<file path="config.mk">
export PLATFORM = ihp-sg13g2
export DESIGN_NAME = dfi_rddata_fifo
export DESIGN_NICKNAME = d
export VERILOG_FILES = /design/src/rtl/dfi_rddata_fifo.sv
export SDC_FILE = /design/constraint.sdc
export NUM_CORES = 1
export LEC_CHECK = 0
export BUFFER_PORTS_ARGS = -buffer_cell sg13g2_buf_2
export CORE_AREA = 24 24 428 431
export CTS_CLUSTER_DIAMETER = 60
export DETAILED_ROUTE_END_ITERATION = 6
export DIE_AREA = 0 0 452 455
export PLACE_DENSITY_LB_ADDON = 0.3
export SLEW_MARGIN = 20
export SYNTH_ARGS = -nofsm -noshare
export SYNTH_HDL_FRONTEND = slang
export SYNTH_SLANG_ARGS = --single-unit
</file>
<file path="constraint.sdc">
create_clock -name clk -period 1.9 [get_ports clk]
set_input_delay 0.475 -clock clk [delete_from_list [all_inputs] [get_ports clk]]
set_output_delay 0.475 -clock clk [all_outputs]
set_load 0.1 [all_outputs]
</file>
<file path="src/rtl/dfi_rddata_fifo.sv">
// DFI read-data return buffer: compacts valid phase words into a FIFO drained over valid/ready,
// and tracks outstanding read beats with sticky protocol error flags.
module dfi_rddata_fifo #(
  parameter int C_PHASES          = 2,
  parameter int C_PHASE_WIDTH     = 32,
  parameter int C_FIFO_DEPTH      = 16,
  parameter int C_MAX_OUTSTANDING = 64
) (
  input  logic                                     clk,
  input  logic                                     rst_n,
  input  logic [C_PHASES-1:0]                      dfi_rddata_en,
  input  logic [C_PHASES-1:0]                      dfi_rddata_valid,
  input  logic [C_PHASES*C_PHASE_WIDTH-1:0]        dfi_rddata,
  output logic [C_PHASE_WIDTH-1:0]                 rd_data,
  output logic                                     rd_valid,
  input  logic                                     rd_ready,
  output logic [$clog2(C_FIFO_DEPTH+1)-1:0]        fifo_free,
  output logic [$clog2(C_MAX_OUTSTANDING+1)-1:0]   outstanding,
  input  logic                                     err_clr,
  output logic                                     err_overflow,
  output logic                                     err_unexpected,
  output logic                                     err_credit
);

  localparam int AW = $clog2(C_FIFO_DEPTH);
  localparam int PW = AW + 1;
  localparam int FW = $clog2(C_FIFO_DEPTH + 1);
  localparam int OW = $clog2(C_MAX_OUTSTANDING + 1);
  localparam int CW = $clog2(C_PHASES + 1);
  localparam int SW = OW + CW + 1;

  function automatic logic [CW-1:0] popcnt(input logic [C_PHASES-1:0] v);
    popcnt = '0;
    for (int i = 0; i < C_PHASES; i++) begin
      if (v[i]) popcnt = popcnt + CW'(1);
    end
  endfunction

  logic [C_PHASE_WIDTH-1:0] mem [C_FIFO_DEPTH];
  logic [PW-1:0]            wr_ptr, rd_ptr, rd_ptr_next;
  logic [CW-1:0]            npush, nen, accepted, slot;
  logic [FW:0]              room;
  logic                     pop, overflow_set;
  logic [FW-1:0]            free_next;
  logic [C_PHASES-1:0]      acc;
  logic [AW-1:0]            waddr [C_PHASES];
  logic [C_PHASE_WIDTH-1:0] first_word, rd_data_next;
  logic                     have_first;
  logic [SW-1:0]            credit, diff;
  logic [OW-1:0]            out_next;
  logic                     unexp_set, credit_set;

  // Room counts the slot freed by a same-cycle pop; excess words fall off the highest phases.
  always_comb begin
    npush        = popcnt(dfi_rddata_valid);
    nen          = popcnt(dfi_rddata_en);
    pop          = rd_valid & rd_ready;
    room         = (FW+1)'(fifo_free) + (FW+1)'(pop);
    overflow_set = 1'b0;
    accepted     = npush;
    if ((FW+1)'(npush) > room) begin
      accepted     = CW'(room);
      overflow_set = 1'b1;
    end

    slot       = '0;
    first_word = '0;
    have_first = 1'b0;
    for (int p = 0; p < C_PHASES; p++) begin
      acc[p]   = 1'b0;
      waddr[p] = wr_ptr[AW-1:0] + AW'(slot);
      if (dfi_rddata_valid[p]) begin
        acc[p] = (slot < accepted);
        if (!have_first) begin
          first_word = dfi_rddata[p*C_PHASE_WIDTH +: C_PHASE_WIDTH];
          have_first = 1'b1;
        end
        slot = slot + CW'(1);
      end
    end

    free_next   = fifo_free - FW'(accepted) + FW'(pop);
    rd_ptr_next = rd_ptr + PW'(pop);

    // The registered head comes from memory if a word survives the pop, else bypasses the first new word.
    rd_data_next = rd_data;
    if (room < (FW+1)'(C_FIFO_DEPTH))
      rd_data_next = mem[rd_ptr_next[AW-1:0]];
    else if (accepted != '0)
      rd_data_next = first_word;
  end

  always_comb begin
    credit     = SW'(outstanding) + SW'(nen);
    diff       = '0;
    out_next   = outstanding;
    unexp_set  = 1'b0;
    credit_set = 1'b0;
    if (SW'(npush) > credit) begin
      out_next  = '0;
      unexp_set = 1'b1;
    end else begin
      diff = credit - SW'(npush);
      if (diff > SW'(C_MAX_OUTSTANDING)) begin
        out_next   = OW'(C_MAX_OUTSTANDING);
        credit_set = 1'b1;
      end else begin
        out_next = OW'(diff);
      end
    end
  end

  always_ff @(posedge clk) begin
    for (int p = 0; p < C_PHASES; p++) begin
      if (acc[p]) mem[waddr[p]] <= dfi_rddata[p*C_PHASE_WIDTH +: C_PHASE_WIDTH];
    end
  end

  // A new error in the same cycle as err_clr keeps the flag set.
  always_ff @(posedge clk or negedge rst_n) begin
    if (!rst_n) begin
      wr_ptr         <= '0;
      rd_ptr         <= '0;
      fifo_free      <= FW'(C_FIFO_DEPTH);
      rd_valid       <= 1'b0;
      rd_data        <= '0;
      outstanding    <= '0;
      err_overflow   <= 1'b0;
      err_unexpected <= 1'b0;
      err_credit     <= 1'b0;
    end else begin
      wr_ptr         <= wr_ptr + PW'(accepted);
      rd_ptr         <= rd_ptr_next;
      fifo_free      <= free_next;
      rd_valid       <= (free_next != FW'(C_FIFO_DEPTH));
      rd_data        <= rd_data_next;
      outstanding    <= out_next;
      err_overflow   <= overflow_set | (err_overflow & ~err_clr);
      err_unexpected <= unexp_set | (err_unexpected & ~err_clr);
      err_credit     <= credit_set | (err_credit & ~err_clr);
    end
  end

endmodule
</file>
== Yosys cells after proc, flatten, opt, wreduce, memory -nomap -nowiden ==
Memories as Yosys holds them, arrays and structs flattened.
Index checks and enable logic that the tools add are counted.

* Bits in registers: 58
* Bits in latches: 0
* Memory bits (writable): 512
* ROM bits: 0
* Logic and storage cells: 60
* Memories kept: 1

{| class="wikitable"
|+ Memory list
! name !! words !! bits a word !! read ports !! clocked after Yosys merged registers in !! write ports !! RTL line !! RTL
|-
| mem || 16 || 32 || 1 || 0 || 2 || 39 || <nowiki>logic [C_PHASE_WIDTH-1:0] mem [C_FIFO_DEPTH];</nowiki>
|}

* Add/subtract/negate cells: 10
* Multiply operators: 0
* Divide/modulo/power cells: 0
* Order comparisons: 6
* Equal/unequal tests: 1
* Shifts and indexed selects: 0
* Multiplexer cells: 23
* Bitwise gates (word level): 8
* Reduce and logical (&&, ||, !) cells: 2

{| class="wikitable"
|+ Operators by type and width
! kind !! number
|-
| 32-bit 2-to-1 mux || 5
|-
| 7-bit 2-to-1 mux || 2
|-
| 1-bit 2-to-1 mux || 13
|-
| 5-bit by 1-bit adder with 5-bit output || 2
|-
| 10-bit by 7-bit greater-than comparator with 1-bit output (second input constant) || 1
|-
| 8-bit by 2-bit subtractor with 9-bit output || 1
|-
| 7-bit by 2-bit adder with 8-bit output || 1
|-
| 2-bit by 8-bit greater-than comparator with 1-bit output || 1
|-
| 5-bit by 1-bit adder with 6-bit output || 1
|-
| 2-bit by 6-bit greater-than comparator with 1-bit output || 1
|-
| 6-bit by 5-bit less-than comparator with 1-bit output (second input constant) || 1
|-
| 2-bit 2-to-1 mux || 3
|-
| 5-bit by 2-bit adder with 5-bit output || 1
|-
| 5-bit != test (second input constant) || 1
|-
| 5-bit by 2-bit subtractor with 5-bit output || 1
|-
| 2-bit by 1-bit adder with 2-bit output (second input constant) || 2
|-
| 4-bit by 2-bit adder with 4-bit output || 1
|-
| 1-bit AND || 4
|-
| 2-bit nonzero test || 2
|-
| 1-bit OR || 3
|-
| 1-bit by 2-bit less-than comparator with 1-bit output (first input constant) || 1
|-
| 2-bit less-than comparator || 1
|-
| 1-bit inverter || 1
|}

== Logic depth before layout (Yosys ltp) ==
Gate-level depths: netlist (run 1).

* Depth after elaboration: 9
* Depth in mapped cells: 13

== Worst setup path before layout (run 1) ==
OpenSTA, ideal clock, no wires.

* Kind: register to register
* Start point: reg rd_valid
* End point: reg rd_data[19]
* Arrival: 1.740 ns
* Data required time: 1.775 ns
* Slack: 0.035 ns
* Stages on the path, launching flop included: 11
* Buffers on the path: 4
* Period minus slack after synthesis: 1.865 ns
* Cells stage by stage: dfrbpq_1 and2_1 buf_8 xnor2_1 buf_2 buf_8 buf_2 mux4_1 mux2_1 a22oi_1 o21ai_1

* Word-level cells in the longest chain between the ends: 6
* Elaborated cells between the ends (all ways): 10
* Those cells by class: add/sub (2); order compare (2); mux (2); bitwise (1); reduce/logical (2); memory (1)

{| class="wikitable"
|+ RTL lines
! item !! RTL line !! RTL
|-
| start, declared || 15 || <nowiki>output logic rd_valid,</nowiki>
|-
| start signal, assigned || 135 || <nowiki>rd_valid <= (free_next != FW'(C_FIFO_DEPTH));</nowiki>
|-
| 1-bit AND (*) || 57 || <nowiki>pop = rd_valid & rd_ready;</nowiki>
|-
| 5-bit by 1-bit adder with 6-bit output || 58 || <nowiki>room = (FW+1)'(fifo_free) + (FW+1)'(pop);</nowiki>
|-
| 2-bit by 6-bit greater-than comparator with 1-bit output || 61 || <nowiki>if ((FW+1)'(npush) > room) begin</nowiki>
|-
| 2-bit 2-to-1 mux || 61 ||
|-
| 2-bit nonzero test || 89 || <nowiki>else if (accepted != '0)</nowiki>
|-
| 2-bit nonzero test (no line) || - ||
|-
| end signal, assigned || 136 || <nowiki>rd_data <= rd_data_next;</nowiki>
|-
| end, declared || 14 || <nowiki>output logic [C_PHASE_WIDTH-1:0] rd_data,</nowiki>
|}

Every way passes the cells marked *; elsewhere a longest branch is shown, timed or not.
A chain may end at the register's enable or synchronous reset.

==> results of run 1 <==
## worst register-to-register path, stage delays in order, from the launching register on
cell and delay, ps:
dfrbpq_1 210, nor2b_2 180, and2_1 190, a221oi_1 120
buf_2 110, nor2b_1 100, nor2_1 320, buf_4 240
buf_4 130, nand2_1 70, nand2_1 40
## where the power goes
part	switching, mW	internal [mW]
clock network	4.34	9.51
logic	12.3	11.0
registers	1.93	23.9
total	18.6	44.5
## repair_timing
item,CTS,global route
endpoints found under the setup margin,5,15
setup buffers,1,2
resized for setup,2,3
endpoints found under the hold margin,0,0
pin swaps,1,1
## logic make-up after synthesis
logic type,share of synthesized area (%)
AND/OR/NAND/NOR,15.93
AO/OA/AOI/OAI,16.89
buffers and inverters,10.70
flip-flops,48.96
multiplexers,6.941
XOR/XNOR,0.5619
other,0.01277
## placed cells by master, fill, tap and decap left out, types with 4 or more instances in the layout
cell type / n
a21o_1: 10
a21oi_1: 17
a221oi_1: 42
a22oi_1: 574
and2_1: 16
and4_1: 5
buf_1: 283
buf_16: 148
buf_2: 235
buf_4: 85
buf_8: 173
dfrbpq_1: 568
inv_1: 256
inv_2: 16
inv_4: 6
mux2_1: 62
mux4_1: 74
nand2_1: 825
nand2_2: 4
nand2b_1: 43
nand3_1: 77
nand4_1: 32
nor2_1: 51
nor2b_1: 9
nor2b_2: 6
nor3_1: 11
nor3_2: 6
nor4_1: 5
nor4_2: 5
o21ai_1: 272
or2_1: 40
tiehi: 512
xnor2_1: 16
xor2_1: 6
## area by class of cell
type                       instances  area [um^2]
fill                            9792        90990
clock buffer                     126         5607
clock inverter                    38        264.9
timing repair buffer             798        10610
sequential                       568        27830
tie                              512         3716
multi-input combinational       2220        22950
inverter                         240         1310
## state kept, by name, indices dropped and copies added, names as in the netlist
signal          flops
wr_ptr              4
mem               512
err_credit          1
rd_valid            1
rd_ptr              4
outstanding         7
rd_data            32
err_unexpected      1
fifo_free           5
err_overflow        1
## metrics by stage
step | hold slack (ps) | TNS (ps) | worst slack [ps] | cell area (um^2) | power (mW)
2_1_floorplan | 263.8 | 0 | 34.97 | 60560 | 40.12
5_1_grt | 242.1 | 0 | 9.278 | 72280 | 65.66
4_1_cts | 237.5 | 0 | 73.08 | 72220 | 62.88
6_report | 282.3 | 0 | 74.45 | 72280 | 63.04
3_5_place_dp | 277.3 | -32320 | -597.6 | 66330 | 48.95
3_3_place_gp | 275.1 | -26180 | -208.2 | 66320 | 48.69
## routing by layer
| metal | vias up | share of wire (%) |
|---|---|---|
| Metal4 | 17 | 5.0 |
| Metal5 | - | 0.074 |
| Metal3 | 915 | 48 |
| Metal1 | 14060 | - |
| Metal2 | 13210 | 47 |
## how the worst max path moves through the flow
stage / to / startpoint / depth (start not counted) / slack (ps)
2_1_floorplan: rd_data[19]$_DFFE_PN0P_ / rd_valid$_DFF_PN0_ / 10 / 30
3_3_place_gp: rd_data[1]$_DFFE_PN0P_ / rd_ready / 9 / -210
3_5_place_dp: rd_data[26]$_DFFE_PN0P_ / rd_ready / 11 / -600
4_1_cts: rd_data[26]$_DFFE_PN0P_ / rd_valid$_DFF_PN0_ / 10 / 70
5_1_grt: rd_data[10]$_DFFE_PN0P_ / rd_valid$_DFF_PN0_ / 11 / 9
6_report: mem[3][27]$_DFFE_PP_ / fifo_free[4]$_DFF_PN1_ / 10 / 70
==> metrics.cfg, run 1 <==
[worst_hold_path]
min-delay-start = mem[2][17]$_DFFE_PP_
min_path_cells = 2
whs_endpoint = mem[2][17]$_DFFE_PP_
min_path_type = flip-flop to flip-flop

[logic_synthesis]
synthesis.area_mm2 = 0.05685
yosysMostFrequentCell = nand2_1
synthCells = 3484
synth_area_per_cell_um2 = 16.32
ys_seq_elements = 568
ys_warn_count = 1
yosysSeqAreaShare_pct = 48.96
yosys-top-cells-area = dfrbpq_1 (49%), a22oi_1 (11%), nand2_1 (11%)
ys_top_cells_by_count = nand2_1 (825), a22oi_1 (574), dfrbpq_1 (568)
synth_area_leader_cell = dfrbpq_1
synth_ff_type = dfrbpq_1
yosysUniqueCellTypes = 39
synth_top_area_share_pct = 48.96

[routing]
wl_per_cell_um = 35.31
vias = 28210
metal3_length_mm = 76.90
drc = 0
post_drt_via_cell_ratio = 6.266
routed_wl_mm = 159.0
wl_metal2_mm = 74.01
drt-initial-drc-count = 1644
antenna_left = 0
wl_metal4_mm = 7.950
firstDrtPassIters = 5

[worst_setup_path]
worst-path-buf-inv = 3
slowest_stage = nor2_1
r2r_start = fifo_free[4]$_DFF_PN1_
crit_type = flip-flop to flip-flop
r2r-end = mem[3][27]$_DFFE_PP_
critPathMaxFanout = 6
start_kind = flip-flop
r2r_slack_ps = 70
worstPathArrival_ps = 2060
worstRegToRegCells = 10
cpPeakStageDelay_ps = 320
cp-end-kind = flip-flop
path_cells = nor2b_2 -> and2_1 -> a221oi_1 -> buf_2 -> nor2b_1 -> nor2_1 -> buf_4 -> buf_4 -> nand2_1 -> nand2_1
critical_path.top_delay_family = simple AND/OR/NAND/NOR gates
worstPathRequired_ps = 2130

[power]
powerDensity_mw_per_mm2 = 872.1
peakVddDrop_v = 0.04133
power.leakage_nw = 6196

[sta]
skew_ps = 10.38
fmax_mhz = 547.8
fin_crit_sh_pct = 96.08
hold_viol_final = 0
setup_violations = 0
drv_fanout = 1
rsz0062_at_grt = no
drv_slew = 0
period_needed_ps = 1826
timing_worst_slew_pin_value_ps = 396.0
max_slew_margin_pct = 84.21

[floorplan]
core_mm2 = 0.1633
n_tap_cell = 0
die_h_um = 455
num_rows = 107
start_util_pct = 34.82
die_w_um = 452
dieArea_mm2 = 0.2057
pin_count = 120

[final_layout]
post-route-util_pct = 44.27
area_growth_pct = 27.14
drive_gt1_share_pct = 15.33
final-instance-count-excl-fill = 4502
diodes = 0
layout.nets = 4518

[global_route]
antenna_found_initial = 0
grt.metal2_usage_pct = 21.46
grt_use_metal3_pct = 17.32
grt_use_metal4_pct = 0.6099
grt_pass1_vias = 28400
grt_busiest_layer = Metal2
track_usage_pct = 9.757
grt_max_degree = 17
gr-total-overflow = 0
grt_pass1_wl_mm = 228.0

[clock_network]
clk_pin_slew_ps = 20
worstSkewPairLatency_ps = 350
hold_buffers = 0
cts_root_buffer = buf_16
h-tree-depth = 4
cts_tree = built
cts_buffers = 106
clock-sinks = 568
clockBufferDepth = 3

[placement]
placement.io_buffers = 119
gp_congestion = 0.4886
placedCellCount = 4335
dpl.hpwl_mm = 122.7

[flow_run]
max_cap_viol_count = 0

[outcome]
failed_checks = max-fanout violations
status = complete, but fails checks

Note: power is estimated with default switching activity, not from simulation.
==> run 2, diff against run 1 <==
==> constraint.sdc (replaced) <==
create_clock -name clk -period 1.9 [get_ports clk]
set_input_delay 0.285 -clock clk [delete_from_list [all_inputs] [get_ports clk]]
set_output_delay 0.285 -clock clk [all_outputs]
set_load 0.1 [all_outputs]
==> run 2 against run 1 <==
The run still ends with max-fanout violations unresolved. Sequential power hardly changed. Combinational power is 7% lower. Non-clock buffer count is 68 lower. Utilization is 1.7 points lower. Final area is 3.8% lower. Worst hold slack worse by 150 ps. Die area stayed put. Sequential share of layout area is 1.5 points higher. Critical endpoint is now mem[11][16]$_DFFE_PP_. Largest power group unchanged.
==> metrics.cfg, run 2 (synthesis gave the netlist of run 1 again) <==
[sta]
drv_slew = 0
period_needed_ps = 1803
skew_ps = 10.85
timing.final.ws_setup_ps = 96.73
max_slew_margin_pct = 83.95
rsz0062_at_grt = no
hold_viol_final = 0
fmax_mhz = 554.5
fin_crit_sh_pct = 94.91
timing_worst_slew_pin_value_ps = 402.5
setup_violations = 0
setup_tns_ps = 0
drv_fanout = 1
fin_hold_ws_ps = 129.3

[routing]
antenna_left = 0
metal3_length_mm = 76.69
post_drt_via_cell_ratio = 6.347
drt-initial-drc-count = 1959
drc = 0
vias = 28200
wl_metal2_mm = 73.76
routed_wl_mm = 159.0
firstDrtPassIters = 5
wl_per_cell_um = 35.79
wl_metal4_mm = 8.403

[worst_setup_path]
slowest_stage = dfrbpq_1
start_kind = flip-flop
path_cells = nand3_1 -> buf_2 -> or2_1 -> a221oi_1 -> buf_1 -> nor2b_1 -> buf_2 -> buf_2 -> a22oi_1 -> nand2_1
crit_type = flip-flop to flip-flop
cpPeakStageDelay_ps = 280
worstPathRequired_ps = 2130
cp-end-kind = flip-flop
r2r-end = mem[11][16]$_DFFE_PP_
cp_common_cell = buf_2
r2r_slack_ps = 100
worst-path-buf-inv = 4
worstRegToRegCells = 10
critPathMaxFanout = 8
worstPathArrival_ps = 2030
r2r_start = wr_ptr[0]$_DFF_PN0_
critical_path.top_delay_family = buffers and inverters

[clock_network]
cts_buffers = 105
clockBufferDepth = 3
clock-sinks = 568
worstSkewPairLatency_ps = 350
cts_tree = built
clk_pin_slew_ps = 20
h-tree-depth = 4
hold_buffers = 0
cts_root_buffer = buf_16

[final_layout]
drive_gt1_share_pct = 13.48
largest_reg_flops = 512
final_cell_mix = nand2_1 (825), a22oi_1 (574), dfrbpq_1 (568), tiehi (512), buf_1 (316)
layout_commonest_cell = nand2_1
regArea_mm2 = 0.02783
post-route-util_pct = 42.59
area_growth_pct = 22.31
nFillCells = 9925
layout.nets = 4449
diodes = 0
multi_input_area_mm2 = 0.02297

[worst_hold_path]
whs_endpoint = err_credit$_DFF_PN0_
min_path_cells = 3
min_path_type = input pin to flip-flop
min-delay-start = err_clr

[floorplan]
num_rows = 107
die_w_um = 452
pin_count = 120
n_tap_cell = 0
dieArea_mm2 = 0.2057
die_h_um = 455
core_mm2 = 0.1633
start_util_pct = 34.82

[placement]
placement.io_buffers = 119
gp_congestion = 0.4797
pre_cts_ws_ps = -109.4
dpl.hpwl_mm = 121.1

[power]
totalPowerFinal_mw = 61.13
power.leakage_nw = 6292
powerDensity_mw_per_mm2 = 879.1
peakVddDrop_v = 0.02552

[global_route]
grt_pass1_wl_mm = 227.0
track_usage_pct = 9.753
grt_max_degree = 17
gr-total-overflow = 0
antenna_found_initial = 2
grt_pass1_vias = 28010

[flow_run]
max_cap_viol_count = 0

[outcome]
status = complete, but fails checks
failed_checks = max-fanout violations

[run 2: cell count changes in the layout (fill, tap and decap cells not counted), sizes merged]
cell and change:
buf -68, inv +9
[run 2: power breakdown]
part           internal [mW]  switching (mW)
Combinational           9.57            12.1
Clock                   9.30            4.36
Sequential              23.9            1.92
[run 2: area by class of cell]
type                    instances  area share (%)
clock inverters                47          0.4566
multi-input cells            2220           33.03
flip-flops and latches        568           40.02
tie cells                     512           5.344
repair buffers                730           11.39
inverters                     240           1.884
clock buffers                 126           7.875
[run 2: worst max path at each step]
stage                      startpoint                 endpoint  slack (ps)  cells past startpoint
2_1_floorplan      rd_valid$_DFF_PN0_  rd_data[19]$_DFFE_PN0P_          30                     10
3_3_place_gp      dfi_rddata_valid[0]     mem[0][10]$_DFFE_PP_         -90                     10
3_5_place_dp                 rd_ready    mem[15][19]$_DFFE_PP_        -110                     11
4_1_cts        fifo_free[0]$_DFF_PN0_     mem[0][12]$_DFFE_PP_          30                     10
5_1_grt           wr_ptr[0]$_DFF_PN0_     mem[11][8]$_DFFE_PP_           3                     10
6_report          wr_ptr[0]$_DFF_PN0_    mem[11][16]$_DFFE_PP_         100                     10
[run 2: metal layers]
| layer | vias up | track usage [%] | share of wire [%] |
|---|---|---|---|
| Metal5 | - | 0 | 0.090 |
| Metal4 | 18 | 0.5497 | 5.3 |
| Metal3 | 1007 | 17.29 | 48 |
| Metal1 | 13930 | - | - |
| Metal2 | 13250 | 21.54 | 46 |
[run 2: repair_timing]
item                       4_1_cts  5_1_grt
gates resized for setup          0       10
setup endpoints to repair        1       91
hold endpoints to repair         0        0
cloned                           0        0
setup buffers                    1        1
pin swaps                        1        1
[run 2: tightest hold or removal path, stage by stage]
cell and delay (ps):
buf_2 60, nor2b_1 30, a21o_1 70
[run 2: stage by stage]
step,instances,area [um^2]
after global placement,4268,63690
after CTS,4442,69500
after detailed placement,4268,63690
final,4443,69540
after floorplan,3995,60560
after global routing,4443,69540
==> run 3, diff against run 2 <==
RECOVER_POWER = 100   (was not set)
==> run 3 against run 2 <==
The flow still finishes with violations (max-fanout violations). Fmax fell by 1.6%. Critical path depth unchanged. Flip-flop and latch count is the same. Largest cell class unchanged. Combinational power is essentially flat. Utilization is 0.29 points lower. Clock skew shrank 1.0 ps. Clock power is essentially flat. Count of clock-buffer cells in the layout did not move. Final cell count about the same.
==> metrics.cfg, run 3 (synthesis gave the netlist of run 1 again) <==
[final_layout]
drive_gt1_share_pct = 11.61
nFillCells = 10000
layout.nets = 4449
final_cell_mix = nand2_1 (825), a22oi_1 (574), dfrbpq_1 (568), tiehi (512), buf_1 (394)
area_growth_pct = 21.49
post-route-util_pct = 42.30
final-instance-count-excl-fill = 4444
layout_commonest_cell = nand2_1
largest_reg_flops = 512

[worst_setup_path]
crit_type = flip-flop to flip-flop
critPathMaxFanout = 8
slowest_stage = dfrbpq_1
startpoint = wr_ptr[0]$_DFF_PN0_
r2r_slack_ps = 70
cp-end-kind = flip-flop
cp_common_cell = buf_2
r2r_start = wr_ptr[0]$_DFF_PN0_
worstPathArrival_ps = 2060
worstPathRequired_ps = 2130
path_cells = nand3_1 -> buf_2 -> or2_1 -> a221oi_1 -> buf_1 -> nor2b_1 -> buf_2 -> buf_2 -> a22oi_1 -> nand2_1
cpPeakStageDelay_ps = 280
start_kind = flip-flop

[sta]
drv_fanout = 2
fin_crit_sh_pct = 96.42
setup_tns_ps = 0
drv_slew = 0
rsz0062_at_grt = no
setup_violations = 0
timing.final.ws_setup_ps = 67.93
skew_ps = 9.807
fmax_mhz = 545.8
max_slew_margin_pct = 80.97
hold_viol_final = 0
timing_worst_slew_pin_value_ps = 477.0
period_needed_ps = 1832

[routing]
metal3_length_mm = 76.69
wl_metal4_mm = 8.786
routed_wl_mm = 159.0
firstDrtPassIters = 5
wl_per_cell_um = 35.79
post_drt_via_cell_ratio = 6.363
antenna_left = 0
vias = 28280
drc = 0
drt-initial-drc-count = 1991
wl_metal2_mm = 73.40

[global_route]
track_usage_pct = 9.753
grt_pass1_vias = 28010
antenna_found_initial = 2
grt_max_degree = 17
gr-total-overflow = 0
grt_pass1_wl_mm = 227.0

[floorplan]
core_mm2 = 0.1633
start_util_pct = 34.82
pin_count = 120
n_tap_cell = 0
dieArea_mm2 = 0.2057
num_rows = 107
die_h_um = 455
die_w_um = 452

[clock_network]
h-tree-depth = 4
clockBufferDepth = 3
cts_root_buffer = buf_16
cts_buffers = 105
clock-sinks = 568
clk_pin_slew_ps = 20
hold_buffers = 0
worstSkewPairLatency_ps = 350
cts_tree = built

[outcome]
status = complete, but fails checks
failed_checks = max-fanout violations

[power]
power.leakage_nw = 6297
totalPowerFinal_mw = 60.83
powerDensity_mw_per_mm2 = 880.7
peakVddDrop_v = 0.02466

[placement]
gp_congestion = 0.4797
placement.io_buffers = 119
pre_cts_ws_ps = -109.4
dpl.hpwl_mm = 121.1
placedCellCount = 4268

[worst_hold_path]
min-delay-start = err_clr
min_path_type = input pin to flip-flop

[flow_run]
max_cap_viol_count = 0

==> run 3: power breakdown <==
part | switching (mW) | internal, mW
Combinational | 12.1 | 9.30
Sequential | 1.92 | 23.9
Clock | 4.35 | 9.30
==> run 3: timing repair <==
item / 4_1_cts / 5_1_grt
gates resized for setup: 0 / 10
setup buffers: 1 / 1
pin swaps: 1 / 1
setup endpoints to repair: 1 / 91
==> run 3: metal layers <==
metal	global-route usage [%]	part of all wire, %
Metal2	21.54	46
Metal3	17.29	48
Metal4	0.5497	5.5
Metal5	0	0.11
==> run 3: final timing paths <==
path / to / cells past startpoint
setup / recovery: mem[11][29]$_DFFE_PP_ / 10
hold / removal: err_credit$_DFF_PN0_ / 3
setup reg to reg: mem[11][29]$_DFFE_PP_ / 10
hold reg to reg: mem[0][31]$_DFFE_PP_ / 2
max in group asynchronous: rd_data[4]$_DFFE_PN0P_ / 3
min in group asynchronous: rd_data[19]$_DFFE_PN0P_ / 1
==> run 3: through the flow <==
stage | hold WS, ps | instance area, um^2
after floorplan | 263.8 | 60560
after global placement | 274.3 | 63690
after detailed placement | 276.8 | 63690
after CTS | 36.25 | 69500
after global routing | 24.90 | 69070
final | 131.7 | 69070
==> run 3: layout make-up <==
type	instances	area [um^2]	area share, %
diodes	1	5.443	0.007881
repair buffers	730	7479	10.83
clock buffers	126	5476	7.928
inverters	240	1310	1.897
clock inverters	47	317.5	0.4597
tie cells	512	3716	5.380
multi-input cells	2220	22940	33.21
flip-flops and latches	568	27830	40.29
==> run 3: critical path, delay by kind of cell (launching register included) <==
kind,cells,cell delay [ps]
AOI/OAI and AO/OA,2,230
buffers and inverters,4,690
DFF,1,280
and+or+nand+nor,4,510
